### src/rtl/mips_pkg.sv
// Shared definitions for the MIPS ALU-control path.
// Holds opcode/funct codes, aluop codes, the sequencer state encoding
// and the step numbers of the 10-step instruction cycle.
package mips_pkg;

    // Step numbers within one instruction cycle (cont = 0..CONT_MAX)
    localparam int unsigned CONT_EXEC    = 6;  // ula evaluates on this step
    localparam int unsigned CONT_AMOSTRA = 7;  // result captured leaving this step
    localparam int unsigned CONT_MAX     = 9;  // last step of the cycle

    // Opcodes
    localparam logic [5:0] OP_RTYPE = 6'h00;
    localparam logic [5:0] OP_BEQ   = 6'h04;
    localparam logic [5:0] OP_ADDI  = 6'h08;
    localparam logic [5:0] OP_LW    = 6'h23;
    localparam logic [5:0] OP_SW    = 6'h2B;

    // R-type funct codes
    localparam logic [5:0] FUNCT_ADD = 6'h20;
    localparam logic [5:0] FUNCT_SUB = 6'h22;
    localparam logic [5:0] FUNCT_AND = 6'h24;
    localparam logic [5:0] FUNCT_OR  = 6'h25;
    localparam logic [5:0] FUNCT_SLT = 6'h2A;

    // ALU operation codes understood by ula
    localparam logic [3:0] ALUOP_AND      = 4'd0;
    localparam logic [3:0] ALUOP_OR       = 4'd1;
    localparam logic [3:0] ALUOP_ADD      = 4'd2;
    localparam logic [3:0] ALUOP_SUB      = 4'd6;
    localparam logic [3:0] ALUOP_SLT      = 4'd7;
    localparam logic [3:0] ALUOP_INVALIDA = 4'd15;

    typedef enum logic [0:0] {
        OCIOSO,
        EXECUTANDO
    } estado_t;

endpackage

### src/rtl/decodificador_aluop.sv
// Combinational instruction decoder for the ALU-control path.
// Ports:
//   instrucao    in  32 : MIPS instruction word
//   aluop        out 4  : ALU operation (15 when unsupported)
//   usa_imediato out 1  : second operand is the sign-extended imm[15:0]
//   eh_beq       out 1  : instruction is beq
//   erro         out 1  : opcode/funct not supported
module decodificador_aluop
    import mips_pkg::*;
(
    input  logic [31:0] instrucao,
    output logic [3:0]  aluop,
    output logic        usa_imediato,
    output logic        eh_beq,
    output logic        erro
);

    logic [5:0] opcode;
    logic [5:0] funct;

    assign opcode = instrucao[31:26];
    assign funct  = instrucao[5:0];

    always_comb begin
        aluop        = ALUOP_INVALIDA;
        usa_imediato = 1'b0;
        eh_beq       = 1'b0;
        erro         = 1'b1;
        unique case (opcode)
            OP_RTYPE: begin
                erro = 1'b0;
                unique case (funct)
                    FUNCT_ADD: aluop = ALUOP_ADD;
                    FUNCT_SUB: aluop = ALUOP_SUB;
                    FUNCT_AND: aluop = ALUOP_AND;
                    FUNCT_OR:  aluop = ALUOP_OR;
                    FUNCT_SLT: aluop = ALUOP_SLT;
                    default:   erro  = 1'b1;
                endcase
            end
            OP_LW, OP_SW, OP_ADDI: begin
                aluop        = ALUOP_ADD;
                usa_imediato = 1'b1;
                erro         = 1'b0;
            end
            OP_BEQ: begin
                aluop  = ALUOP_SUB;
                eh_beq = 1'b1;
                erro   = 1'b0;
            end
            default: ;
        endcase
    end

endmodule

### src/rtl/sequenciador_ula.sv
// Multicycle sequencer driving the ula block.
// Accepts one instruction while idle, walks cont 1..9, presents operands to
// ula on step CONT_EXEC, captures resultado/zero leaving step CONT_AMOSTRA and
// pulses concluido as cont wraps back to 0.
// Ports:
//   clk, reset            : clock and synchronous active-high reset
//   instr_valida          : instrucao/rs_val/rt_val valid this cycle
//   instrucao, rs_val, rt_val : instruction and register operands
//   ocupado               : sequence in progress, new instructions ignored
//   cont, aluop, dado1, dado2 : to ula
//   zero, resultado       : from ula
//   resultado_q, desvio   : captured result and beq-taken decision
//   erro                  : last accepted instruction was unsupported
//   concluido             : one-cycle pulse, result fields valid
module sequenciador_ula
    import mips_pkg::*;
#(
    parameter int unsigned LARGURA   = 32,
    parameter int unsigned CONT_EXEC = mips_pkg::CONT_EXEC,
    parameter int unsigned CONT_MAX  = mips_pkg::CONT_MAX
) (
    input  logic               clk,
    input  logic               reset,
    input  logic               instr_valida,
    input  logic [31:0]        instrucao,
    input  logic [LARGURA-1:0] rs_val,
    input  logic [LARGURA-1:0] rt_val,
    output logic               ocupado,
    output logic [3:0]         cont,
    output logic [3:0]         aluop,
    output logic [LARGURA-1:0] dado1,
    output logic [LARGURA-1:0] dado2,
    input  logic               zero,
    input  logic [LARGURA-1:0] resultado,
    output logic [LARGURA-1:0] resultado_q,
    output logic               desvio,
    output logic               erro,
    output logic               concluido
);

    localparam logic [3:0] PASSO_CARGA   = 4'(CONT_EXEC - 1);
    localparam logic [3:0] PASSO_AMOSTRA = 4'(CONT_AMOSTRA);
    localparam logic [3:0] PASSO_MAX     = 4'(CONT_MAX);

    estado_t    estado, estado_prox;
    logic [3:0] cont_prox;
    logic       aceita, carrega, captura, fim;

    // Decoder outputs for the incoming instruction
    logic [3:0] dec_aluop;
    logic       dec_usa_imediato, dec_eh_beq, dec_erro;

    // Operands latched at acceptance, presented to ula only at step CONT_EXEC
    logic [LARGURA-1:0] op1_q, op2_q;
    logic [LARGURA-1:0] imediato_ext;
    logic               eh_beq_q;

    decodificador_aluop u_decodificador (
        .instrucao    (instrucao),
        .aluop        (dec_aluop),
        .usa_imediato (dec_usa_imediato),
        .eh_beq       (dec_eh_beq),
        .erro         (dec_erro)
    );

    assign imediato_ext = {{(LARGURA-16){instrucao[15]}}, instrucao[15:0]};
    assign ocupado      = (estado == EXECUTANDO);

    always_comb begin
        estado_prox = estado;
        cont_prox   = cont;
        aceita      = 1'b0;
        carrega     = 1'b0;
        captura     = 1'b0;
        fim         = 1'b0;
        unique case (estado)
            OCIOSO: begin
                cont_prox = 4'd0;
                if (instr_valida) begin
                    aceita      = 1'b1;
                    estado_prox = EXECUTANDO;
                    cont_prox   = 4'd1;
                end
            end
            EXECUTANDO: begin
                if (cont >= PASSO_MAX) begin
                    fim         = 1'b1;
                    estado_prox = OCIOSO;
                    cont_prox   = 4'd0;
                end else begin
                    cont_prox = cont + 4'd1;
                end
                carrega = (cont == PASSO_CARGA);
                captura = (cont == PASSO_AMOSTRA);
            end
            default: begin
                estado_prox = OCIOSO;
                cont_prox   = 4'd0;
            end
        endcase
    end

    always_ff @(posedge clk) begin
        if (reset) begin
            estado      <= OCIOSO;
            cont        <= 4'd0;
            concluido   <= 1'b0;
            aluop       <= 4'd0;
            erro        <= 1'b0;
            eh_beq_q    <= 1'b0;
            op1_q       <= '0;
            op2_q       <= '0;
            dado1       <= '0;
            dado2       <= '0;
            resultado_q <= '0;
            desvio      <= 1'b0;
        end else begin
            estado    <= estado_prox;
            cont      <= cont_prox;
            concluido <= fim;
            if (aceita) begin
                aluop    <= dec_aluop;
                erro     <= dec_erro;
                eh_beq_q <= dec_eh_beq;
                op1_q    <= rs_val;
                op2_q    <= dec_usa_imediato ? imediato_ext : rt_val;
            end
            if (carrega) begin
                dado1 <= op1_q;
                dado2 <= op2_q;
            end
            if (captura) begin
                resultado_q <= resultado;
                desvio      <= zero & eh_beq_q & ~erro;
            end
        end
    end

endmodule

### config.mk
export PLATFORM = asap7
export DESIGN_NAME = sequenciador_ula
export DESIGN_NICKNAME = d
export VERILOG_FILES = /design/src/rtl/mips_pkg.sv /design/src/rtl/decodificador_aluop.sv /design/src/rtl/sequenciador_ula.sv
export SDC_FILE = /design/constraint.sdc
export NUM_CORES = 1
export LEC_CHECK = 0
export BUFFER_PORTS_ARGS = -buffer_cell BUFx4_ASAP7_75t_R
export CORE_MARGIN = 3
export CORE_UTILIZATION = 45
export CORNER = BC
export DETAILED_ROUTE_END_ITERATION = 10
export PLACE_DENSITY = 0.72
export SLEW_MARGIN = 20
export SYNTH_ARGS = -nofsm -noshare
export SYNTH_HDL_FRONTEND = slang
export SYNTH_SLANG_ARGS = --single-unit
### constraint.sdc
# times in ps, capacitances in fF
create_clock -name clk -period 203 [get_ports clk]
set_input_delay 40.6 -clock clk [delete_from_list [all_inputs] [get_ports clk]]
set_output_delay 40.6 -clock clk [all_outputs]
set_load 2 [all_outputs]
Word-level counts from Yosys, hierarchy flattened

Index checks and enable logic that the tools add are counted.

Reduce and logical (&&, ||, !) cells: 5
Add/subtract/negate cells: 1
Magnitude comparators: 1
Equal/unequal tests: 11
Multiplexer cells: 17
Bitwise logic cells: 4

Operators by type and width:

| kind                  | count |
|---|---|
| $eq A6 B6 Y1 const B  | 7 |
| $mux W32              | 1 |
| $pmux W4 S5           | 1 |
| $pmux W4 S3           | 1 |
| $mux W1               | 10 |
| $eq A4 B3 Y1 const B  | 2 |
| $pmux W4 S2           | 1 |
| $eq A6 B3 Y1 const B  | 1 |
| $eq A6 B4 Y1 const B  | 1 |
| $logic_not A6 Y1      | 1 |
| $reduce_or A5 Y1      | 1 |
| $add A4 B1 Y4 const B | 1 |
| $ge A4 B4 Y1 const B  | 1 |
| $mux W4               | 1 |
| $pmux W1 S2           | 2 |
| $reduce_or A4 Y1      | 1 |
| $reduce_or A3 Y1      | 1 |
| $and A1 B1 Y1         | 2 |
| $not A1 Y1            | 2 |
| $reduce_or A2 Y1      | 1 |

Output and inout bits: 108
Flip-flop bits (word level): 173
Bits of input ports: 132
Word-level logic and storage cells: 51

Longest topological paths before layout

Gate-level depths: netlist (run 1).

Depth in word-level cells: 4
Gate-level depth with buffers: 7
Gate-level depth less buffers: 5

Hierarchy

Synthesis (run 1) repeated with hierarchy kept, for this count alone.

Cell total of the unflattened synthesis: 804
Area, all modules: 113.797 um^2

By module, submodules not included:

| module              | instances | area an instance (um^2) | cells an instance |
|---|---|---|---|
| sequenciador_ula    | 1         | 111.304                 | 773 |
| decodificador_aluop | 1         | 2.493                   | 31 |

Worst setup path after synthesis (run 1)

OpenSTA, ideal clock, no wires.

Kind: reg2reg
Start point: reg cont[0]
End point: reg resultado_q[14]
Setup time: 15.2 ps
Data required time: 187.8 ps
Arrival time: 168.3 ps
Path slack: 19.5 ps
Stages on the path, launching flop included: 7
Cell sequence: DFFHQNx1 > OR3x1 > OR3x1 > BUFx3 > BUFx6f > NAND2x1 > OA211x2

Cells in the longest elaborated chain, start to end: 2

RTL lines:

| what                   | line                    | RTL |
|---|---|---|
| start, declared        | sequenciador_ula.sv:29  | `output logic [3:0] cont,` |
| start signal, assigned | sequenciador_ula.sv:119 | `cont <= cont_prox;` |
| $eq A4 B3 Y1           | sequenciador_ula.sv:94  | `captura = (cont == PASSO_AMOSTRA);` |
| $mux W1                | sequenciador_ula.sv:76  | `unique case (estado)` |
| end signal, assigned   | sequenciador_ula.sv:133 | `resultado_q <= resultado;` |
| end, declared          | sequenciador_ula.sv:35  | `output logic [LARGURA-1:0] resultado_q,` |

No other way between the ends.
A chain may end at the register's enable or synchronous reset.

Worst setup path after layout (run 1)

Start point: reg estado (netlist: ocupado)
End point: reg op1_q[28]

Cells in the longest elaborated chain, start to end: 1

RTL lines:

| what                   | line                    | RTL |
|---|---|---|
| start, declared        | sequenciador_ula.sv:45  | `estado_t estado, estado_prox;` |
| start signal, assigned | sequenciador_ula.sv:118 | `estado <= estado_prox;` |
| $mux W1                | sequenciador_ula.sv:76  |  |
| end signal, assigned   | sequenciador_ula.sv:125 | `op1_q <= rs_val;` |
| end, declared          | sequenciador_ula.sv:54  | `logic [LARGURA-1:0] op1_q, op2_q;` |

No other way between the ends.

==> results.json, run 1 <==
{
  "status": "complete, but fails checks",
  "violations": "setup timing",
  "numPortBuffers": 229,
  "worst_pin_slew_ps": 167,
  "grtUsageTotal_pct": 6.86,
  "initialDrtViolationCount": 262,
  "rsz0062_at_grt": "false",
  "setup_ws_ps": -10.3,
  "ir_drop_uv": 8080,
  "r2r_slack_ps": -10,
  "min_period_ps": 213,
  "drive_gt1_share_pct": 49.6,
  "area_growth_pct": 32.7,
  "fin_total_pwr_w": 0.00288,
  "syn_area_per_cell_sq_um": 0.132,
  "fp.dieH_um": 21.1,
  "wire_per_inst_um": 2.27,
  "clockBufferDepth": 2,
  "globalplace.congestion": 0.527,
  "ys_types": 28,
  "htreeDepth": 4,
  "arrival_ps": 265,
  "final_core_util_pct": 62.0,
  "clock_latency_ps": 62,
  "fillers": 1143,
  "hold_slack_ps": 3.43,
  "rows": 54,
  "yosys_warnings": 1,
  "die_area_sq_um": 444,
  "grt_pass1_vias": 6654,
  "critPathKind": "register to register",
  "hold_viol_final": 0,
  "nets": 1158,
  "min_path_type": "input port to register",
  "relSlewSlack_pct": 47.8,
  "die_w_um": 21.1,
  "ant_nets": 0,
  "start_util_pct": 46.7,
  "fmax_ghz": 4.69,
  "via_per_inst": 6.51,
  "grt_pass1_wl_um": 3780,
  "finClkSkew_ps": 4.08,
  "syn_inst": 777,
  "core_sq_um": 219,
  "drt_first_pass_iters": 4,
  "numCtsBuffers": 17,
  "leakage_nw": 93.3,
  "cts_tree": "done",
  "diodes": 0,
  "cap_violations": 0,
  "cp.required_ps": 255,
  "ys_async_sr_fraction_pct": 0,
  "synthFlopType": "DFFHQNx1",
  "cts.sinks": 172,
  "synth_nets": 909,
  "drv_slew": 0,
  "fin_crit_sh_pct": 105,
  "overflow": 0,
  "post-route-drc-count": 0,
  "power.density_nw_per_um2": 21200,
  "totalWireLength_um": 2600,
  "vias": 7466,
  "startpoint_type": "register",
  "worst-path-max-fanout": 84,
  "clk_pin_slew_ps": 14,
  "synth_area_sq_um": 102,
  "cp-end-kind": "register",
  "hpwl_um": 1980,
  "io_pins": 240,
  "grt_max_degree": 85,
  "finalSetupViolCount": 13,
  "clockRootBuffer": "BUFx4",
  "synth-seq-cells": 172,
  "ys_seq_area_share_pct": 49.1
}
-- placed cells by master (no fill, tap or decap), drive strengths merged, types with 2 or more instances in the layout --
cell / n
AND2: 7
AND3: 18
AND5: 2
AO21: 37
BUF: 310
CKINVDC: 3
DFFHQN: 172
INV: 150
NAND2: 138
NOR2: 4
NOR3: 2
OA21: 19
OA211: 154
OR2: 3
OR3: 5
OR4: 3
OR5: 4
-- cell families (layout without fill, tap and decap cells) --
| logic type | Yosys count | count (layout) | share of synthesized area [%] |
|---|---|---|---|
| and+or+nand+nor | 186 | 186 | 16.4 |
| DFF | 172 | 172 | 49.1 |
| buffers and inverters | 202 | 463 | 10.9 |
| AOI/OAI and AO/OA | 215 | 215 | 23.3 |
| xor gates and xnor gates | 2 | 2 | 0.314 |
-- critical path, stage by stage, from the launching register on --
cell,delay (ps)
DFFHQNx1,47
BUFx3,20
NAND2x2,10
BUFx24,24
NAND2x1,26
OA211x2,23
-- registers in the layout, indices dropped and copies added (netlist names) --
register     count
aluop            4
concluido        1
cont             4
dado1           32
dado2           32
desvio           1
eh_beq_q         1
ocupado          1
op1_q           32
op2_q           32
resultado_q     32
-- cell usage after synthesis (all sizes together), types with 2 or more instances --
master	n	area share, %
OR4	3	0.30
AND3	18	1.5
OR5	4	0.46
INV	142	6.1
NOR3	2	0.31
AND5	2	0.40
NAND2	138	12
DFFHQN	172	49
AND2	7	0.60
OA211	154	18
NOR2	4	0.34
AO21	37	3.2
OA21	19	1.9
OR3	5	0.43
BUF	60	4.8
OR2	3	0.26
-- worst paths after layout --
path	from	to	cells after the start
worst min-delay path	resultado[6]	resultado_q[6]	2
worst min register to register	eh_beq_q	desvio	2
worst max register to register	ocupado	op1_q[28]	5
worst max-delay path	ocupado	op1_q[28]	5
-- final cells by class --
class	count	area, sq um	area share [%]
sequential	172	50.2	37.0
multi-input combinational	403	41.2	30.3
timing repair buffer	290	29.0	21.4
inverter	142	6.23	4.59
clock buffer	20	4.16	3.06
tap	108	3.15	2.32
clock inverter	11	1.81	1.33
-- power by group --
group | switching (W) | internal [W]
Combinational | 0.000133 | 0.000204
Sequential | 0.0000340 | 0.00134
Clock | 0.000545 | 0.000619
Total | 0.000712 | 0.00217
-- stage by stage --
| stage | cells | setup slack [ps] | TNS [ps] | instance area, sq um |
|---|---|---|---|---|
| floorplan | 777 | 19.5 | 0 | 102 |
| global placement | 1076 | 16.4 | 0 | 127 |
| detailed placement | 1076 | 15.1 | 0 | 127 |
| CTS | 1108 | 8.69 | 0 | 133 |
| global route | 1146 | 4.33 | 0 | 136 |
| finish | 1146 | -10.3 | -92.2 | 136 |
-- routing by layer --
metal  global-route usage, %  wire length, um  vias up
M7                         0                0        -
M6                         0                0        0
M5                      3.92              231        4
M4                      5.59              387      148
M3                      11.2             1040      389
M2                      13.6              938     3863
M1                         -                -     3062
-- timing repair --
item | in CTS | in global routing
hold buffers | 1 | 38
setup buffers | 0 | 0
gates resized for setup | 0 | 3
endpoints found under the hold margin | 2 | 38
endpoints found under the setup margin | 0 | 30
Note: power is estimated with default switching activity, not from simulation.
==> run 2, diff against run 1 <==
--- a/config.mk
+++ b/config.mk
@@ -5,12 +5,11 @@
 export SDC_FILE = /design/constraint.sdc
 export NUM_CORES = 1
 export LEC_CHECK = 0
-export BUFFER_PORTS_ARGS = -buffer_cell BUFx4_ASAP7_75t_R
 export CORE_MARGIN = 3
 export CORE_UTILIZATION = 45
 export CORNER = BC
 export DETAILED_ROUTE_END_ITERATION = 10
-export PLACE_DENSITY = 0.72
+export DONT_BUFFER_PORTS = 1
 export SLEW_MARGIN = 20
 export SYNTH_ARGS = -nofsm -noshare
 export SYNTH_HDL_FRONTEND = slang
==> results.json, run 2 (synthesized netlist as in run 1, its figures left out) <==
{
  "status": "finished clean",
  "ant_nets": 0,
  "via_per_inst": 6.87,
  "finalSetupViolCount": 0,
  "dpl-instance-area_sq_um": 103,
  "cp.required_ps": 257,
  "rows": 54,
  "fmax_ghz": 5.07,
  "grt_use_m2_pct": 13.1,
  "use_m3_pct": 12.7,
  "fp.dieH_um": 21.1,
  "drv_slew": 0,
  "cap_violations": 0,
  "fin_crit_sh_pct": 97.1,
  "finClkSkew_ps": 4.11,
  "fillers": 1059,
  "final_core_util_pct": 55.9,
  "wire_per_inst_um": 2.54,
  "grt_use_m4_pct": 5.84,
  "htreeDepth": 4,
  "core_sq_um": 219,
  "clk_pin_slew_ps": 14,
  "min_path_type": "input port to register",
  "grt_pass1_wl_um": 3900,
  "fin_total_pwr_w": 0.00290,
  "tns_ps": 0,
  "cts.sinks": 172,
  "overflow": 0,
  "totalWireLength_um": 2680,
  "io_pins": 240,
  "die_area_sq_um": 444,
  "hold_viol_final": 0,
  "grt_busiest_layer": "M2",
  "ir_drop_uv": 7800,
  "startpoint_type": "register",
  "area_growth_pct": 19.8,
  "drive_gt1_share_pct": 44.6,
  "cp-end-kind": "register",
  "drt_first_pass_iters": 4,
  "worst_path_max_delay_cell": "DFFHQNx2",
  "grtUsageTotal_pct": 7.07,
  "clock_latency_ps": 62,
  "cts_setup_buffers": 0,
  "diodes": 0,
  "numPortBuffers": 0,
  "design_area_sq_um": 122,
  "clockRootBuffer": "BUFx4",
  "final_common_cell": "BUFx2",
  "grt_pass1_vias": 6971,
  "arrival_ps": 251,
  "power.density_nw_per_um2": 23700,
  "grt_max_degree": 64,
  "final_cell_mix": "BUFx2 (172), DFFHQNx1 (171), OA211x2 (154)",
  "clockBufferDepth": 2,
  "worst-path-max-fanout": 15,
  "leakage_nw": 79.7,
  "initialDrtViolationCount": 263,
  "cpPeakStageDelay_ps": 50,
  "globalplace.congestion": 0.526,
  "numCtsBuffers": 17,
  "rsz0062_at_grt": "false",
  "start_util_pct": 46.7,
  "worst_pin_slew_ps": 92.4,
  "die_w_um": 21.1,
  "critPathKind": "register to register",
  "vias": 7244,
  "crit_chain": "OR3x1, OR3x2, BUFx3, NAND2x1, OA211x2, BUFx2",
  "post-route-drc-count": 0,
  "min_period_ps": 197,
  "hpwl_um": 2020,
  "relSlewSlack_pct": 71.1,
  "cts_tree": "done",
  "nets": 1066
}
run 2: what timing repair did:
action | CTS | global route
resized for setup | 0 | 1
hold buffers | 169 | 3
setup endpoints to repair | 0 | 3
hold endpoints to repair | 99 | 3
run 2: final cells by class:
| type | instances | area, sq um | area share [%] |
|---|---|---|---|
| timing repair buffer | 198 | 15.3 | 12.5 |
| clock inverter | 11 | 2.16 | 1.76 |
| inverter | 142 | 6.23 | 5.09 |
| sequential | 172 | 50.2 | 41.0 |
| tap | 108 | 3.15 | 2.57 |
| clock buffer | 21 | 4.39 | 3.58 |
| multi-input combinational | 403 | 41.0 | 33.5 |
run 2: final timing paths:
kind                      from  cells past startpoint  slack [ps]               to
setup / recovery       cont[0]                      6           6  resultado_q[23]
hold / removal    instrucao[8]                      3           3         op2_q[8]
setup reg to reg       cont[0]                      6           6  resultado_q[23]
hold reg to reg        cont[3]                      2          49        concluido
run 2: report_power, final:
part,total (W),internal [W],switching [W]
sequential,0.00138,0.00134,0.0000351
combinational,0.000286,0.000157,0.000129
clock,0.00123,0.000661,0.000570
total,0.00290,0.00216,0.000735
run 2: through the flow:
step | hold WS [ps] | cells | setup slack, ps
2_1_floorplan | 43.3 | 777 | 19.5
3_3_place_gp | 38.3 | 851 | 11.6
3_5_place_dp | 38.0 | 851 | 9.10
4_1_cts | 0.136 | 1052 | 5.41
5_1_grt | 0.0147 | 1055 | 1.22
6_report | 2.98 | 1055 | 5.94
run 2: routing by layer:
| metal | up-vias | wire length (um) |
|---|---|---|
| M5 | 0 | 200 |
| M3 | 475 | 1140 |
| M2 | 3746 | 895 |
| M6 | 0 | 0 |
| M1 | 2879 | - |
| M7 | - | 0 |
| M4 | 144 | 441 |
run 2: critical path: cells and delay by family, from the launching register on:
kind	cells	cell delay, ps
flip-flops	1	50
buffers and inverters	2	42
AO/OA/AOI/OAI	1	20
AND/OR/NAND/NOR	3	76
==> run 3, diff against run 2 <==
--- a/config.mk
+++ b/config.mk
@@ -8,6 +8,7 @@
 export CORE_MARGIN = 3
 export CORE_UTILIZATION = 45
 export CORNER = BC
+export CTS_BUF_LIST = BUFx4_ASAP7_75t_R BUFx8_ASAP7_75t_R
 export DETAILED_ROUTE_END_ITERATION = 10
 export DONT_BUFFER_PORTS = 1
 export SLEW_MARGIN = 20
==> results.json, run 3 (synthesized netlist as in run 1, its figures left out) <==
{
  "nets": 1049,
  "cap_violations": 0,
  "finClkSkew_ps": 5.63,
  "cts_tree": "done",
  "startpoint_type": "register",
  "crit_chain": "OR3x1, OR3x2, BUFx3, NAND2x1, OA211x2, BUFx2",
  "die_area_sq_um": 444,
  "arrival_ps": 249,
  "diodes": 0,
  "switching_power_w": 0.000715,
  "area_growth_pct": 17.5,
  "fmax_ghz": 5.06,
  "die_w_um": 21.1,
  "worst_pin_slew_ps": 92.3,
  "grt_pass1_wl_um": 3850,
  "leakage_nw": 77.5,
  "tns_ps": 0,
  "overflow": 0,
  "fillers": 1064,
  "p_int_w": 0.00194,
  "final_core_util_pct": 54.9,
  "totalWireLength_um": 2670,
  "wire_per_inst_um": 2.57,
  "cp-end-kind": "register",
  "grt_max_degree": 64,
  "drt_first_pass_iters": 4,
  "initialDrtViolationCount": 232,
  "cts_setup_buffers": 0,
  "p_clk_share_pct": 37.8,
  "io_pins": 240,
  "ant_nets": 0,
  "seq_area_sq_um": 50.2,
  "drv_slew": 0,
  "cp.required_ps": 254,
  "vias": 7201,
  "drive_gt1_share_pct": 43.5,
  "grt_pass1_vias": 6780,
  "clk_pin_slew_ps": 15,
  "post-route-drc-count": 0,
  "final_cell_mix": "DFFHQNx1 (171), BUFx2 (155), OA211x2 (154)",
  "clock_latency_ps": 60,
  "combPwrFrac_pct": 10.4,
  "hpwl_um": 2020,
  "min_period_ps": 198,
  "clockBufferDepth": 2,
  "fp.dieH_um": 21.1,
  "min_path_type": "input port to register",
  "rows": 54,
  "core_sq_um": 219,
  "htreeDepth": 4,
  "clockRootBuffer": "BUFx4",
  "hold_viol_final": 0,
  "p_seq_share_pct": 51.8,
  "relSlewSlack_pct": 71.1,
  "via_per_inst": 6.94,
  "status": "finished clean",
  "cts.sinks": 172,
  "cpPeakStageDelay_ps": 51,
  "final_common_cell": "DFFHQNx1",
  "r2r_slack_ps": 5,
  "grtUsageTotal_pct": 7.01,
  "globalplace.congestion": 0.526,
  "numPortBuffers": 0,
  "worst-path-max-fanout": 15,
  "path_buf_inv": 2,
  "multi_input_area_sq_um": 41.0,
  "ir_drop_uv": 7180,
  "critPathKind": "register to register",
  "numCtsBuffers": 17,
  "worst_path_max_delay_cell": "DFFHQNx2",
  "cp_top_family": "simple AND/OR/NAND/NOR gates",
  "start_util_pct": 46.7,
  "p_sw_share_pct": 26.9,
  "fin_crit_sh_pct": 97.3,
  "power.density_nw_per_um2": 22100,
  "finalSetupViolCount": 0,
  "rsz0062_at_grt": "false"
}
==> run 3: final cells by class <==
type	instances	area share, %
Multi-Input combinational cell	403	34.1
Sequential cell	172	41.8
Clock inverter	14	1.97
Tap cell	108	2.62
Inverter	142	5.18
Clock buffer	18	2.56
Timing Repair Buffer	181	11.7
==> run 3: worst paths after layout <==
path,startpoint,to,depth (start not counted)
worst min-delay path,instrucao[28],eh_beq_q,4
worst max register to register,cont[0],resultado_q[29],6
worst max-delay path,cont[0],resultado_q[29],6
worst min register to register,eh_beq_q,eh_beq_q,2
==> run 3: power groups by stage <==
stage          clock [W]  sequential, W  combinational, W
6_report         0.00100        0.00138          0.000277
3_5_place_dp           0        0.00142          0.000213
4_1_cts          0.00102        0.00138          0.000268
5_1_grt          0.00105        0.00138          0.000292
2_1_floorplan          0        0.00142          0.000196
3_3_place_gp           0        0.00142          0.000210
==> run 3: layer usage <==
metal / routed length (um) / global-route usage (%) / vias to the layer above / part of all wire, %
M1: - / - / 2845 / -
M2: 891 / 12.9 / 3747 / 33
M3: 1130 / 12.5 / 475 / 42
M4: 442 / 5.93 / 134 / 17
M5: 204 / 3.47 / 0 / 7.7
M6: 0 / 0 / 0 / 0
M7: 0 / 0 / - / 0
==> run 3: worst min-delay path: cells and delay by family <==
kind	cells	cell delay, ps
buffers and inverters	1	3
and+or+nand+nor	2	16
AOI/OAI and AO/OA	1	13
==> run 3: what timing repair did <==
item / CTS / global route
gates resized for setup: 0 / 1
hold buffers: 136 / 19
endpoints found under the setup margin: 0 / 4
hold endpoints to repair: 77 / 19
==> run 3: per-stage QoR <==
stage	area (sq um)	std cells	power (W)	setup WS, ps	hold slack, ps
6_report	120	1038	0.00266	5.47	2.73
5_1_grt	120	1038	0.00272	0.957	0.0181
4_1_cts	119	1019	0.00266	4.73	0.112
3_5_place_dp	103	851	0.00163	9.10	38.0
3_3_place_gp	103	851	0.00163	11.6	38.3
2_1_floorplan	102	777	0.00161	19.5	43.3
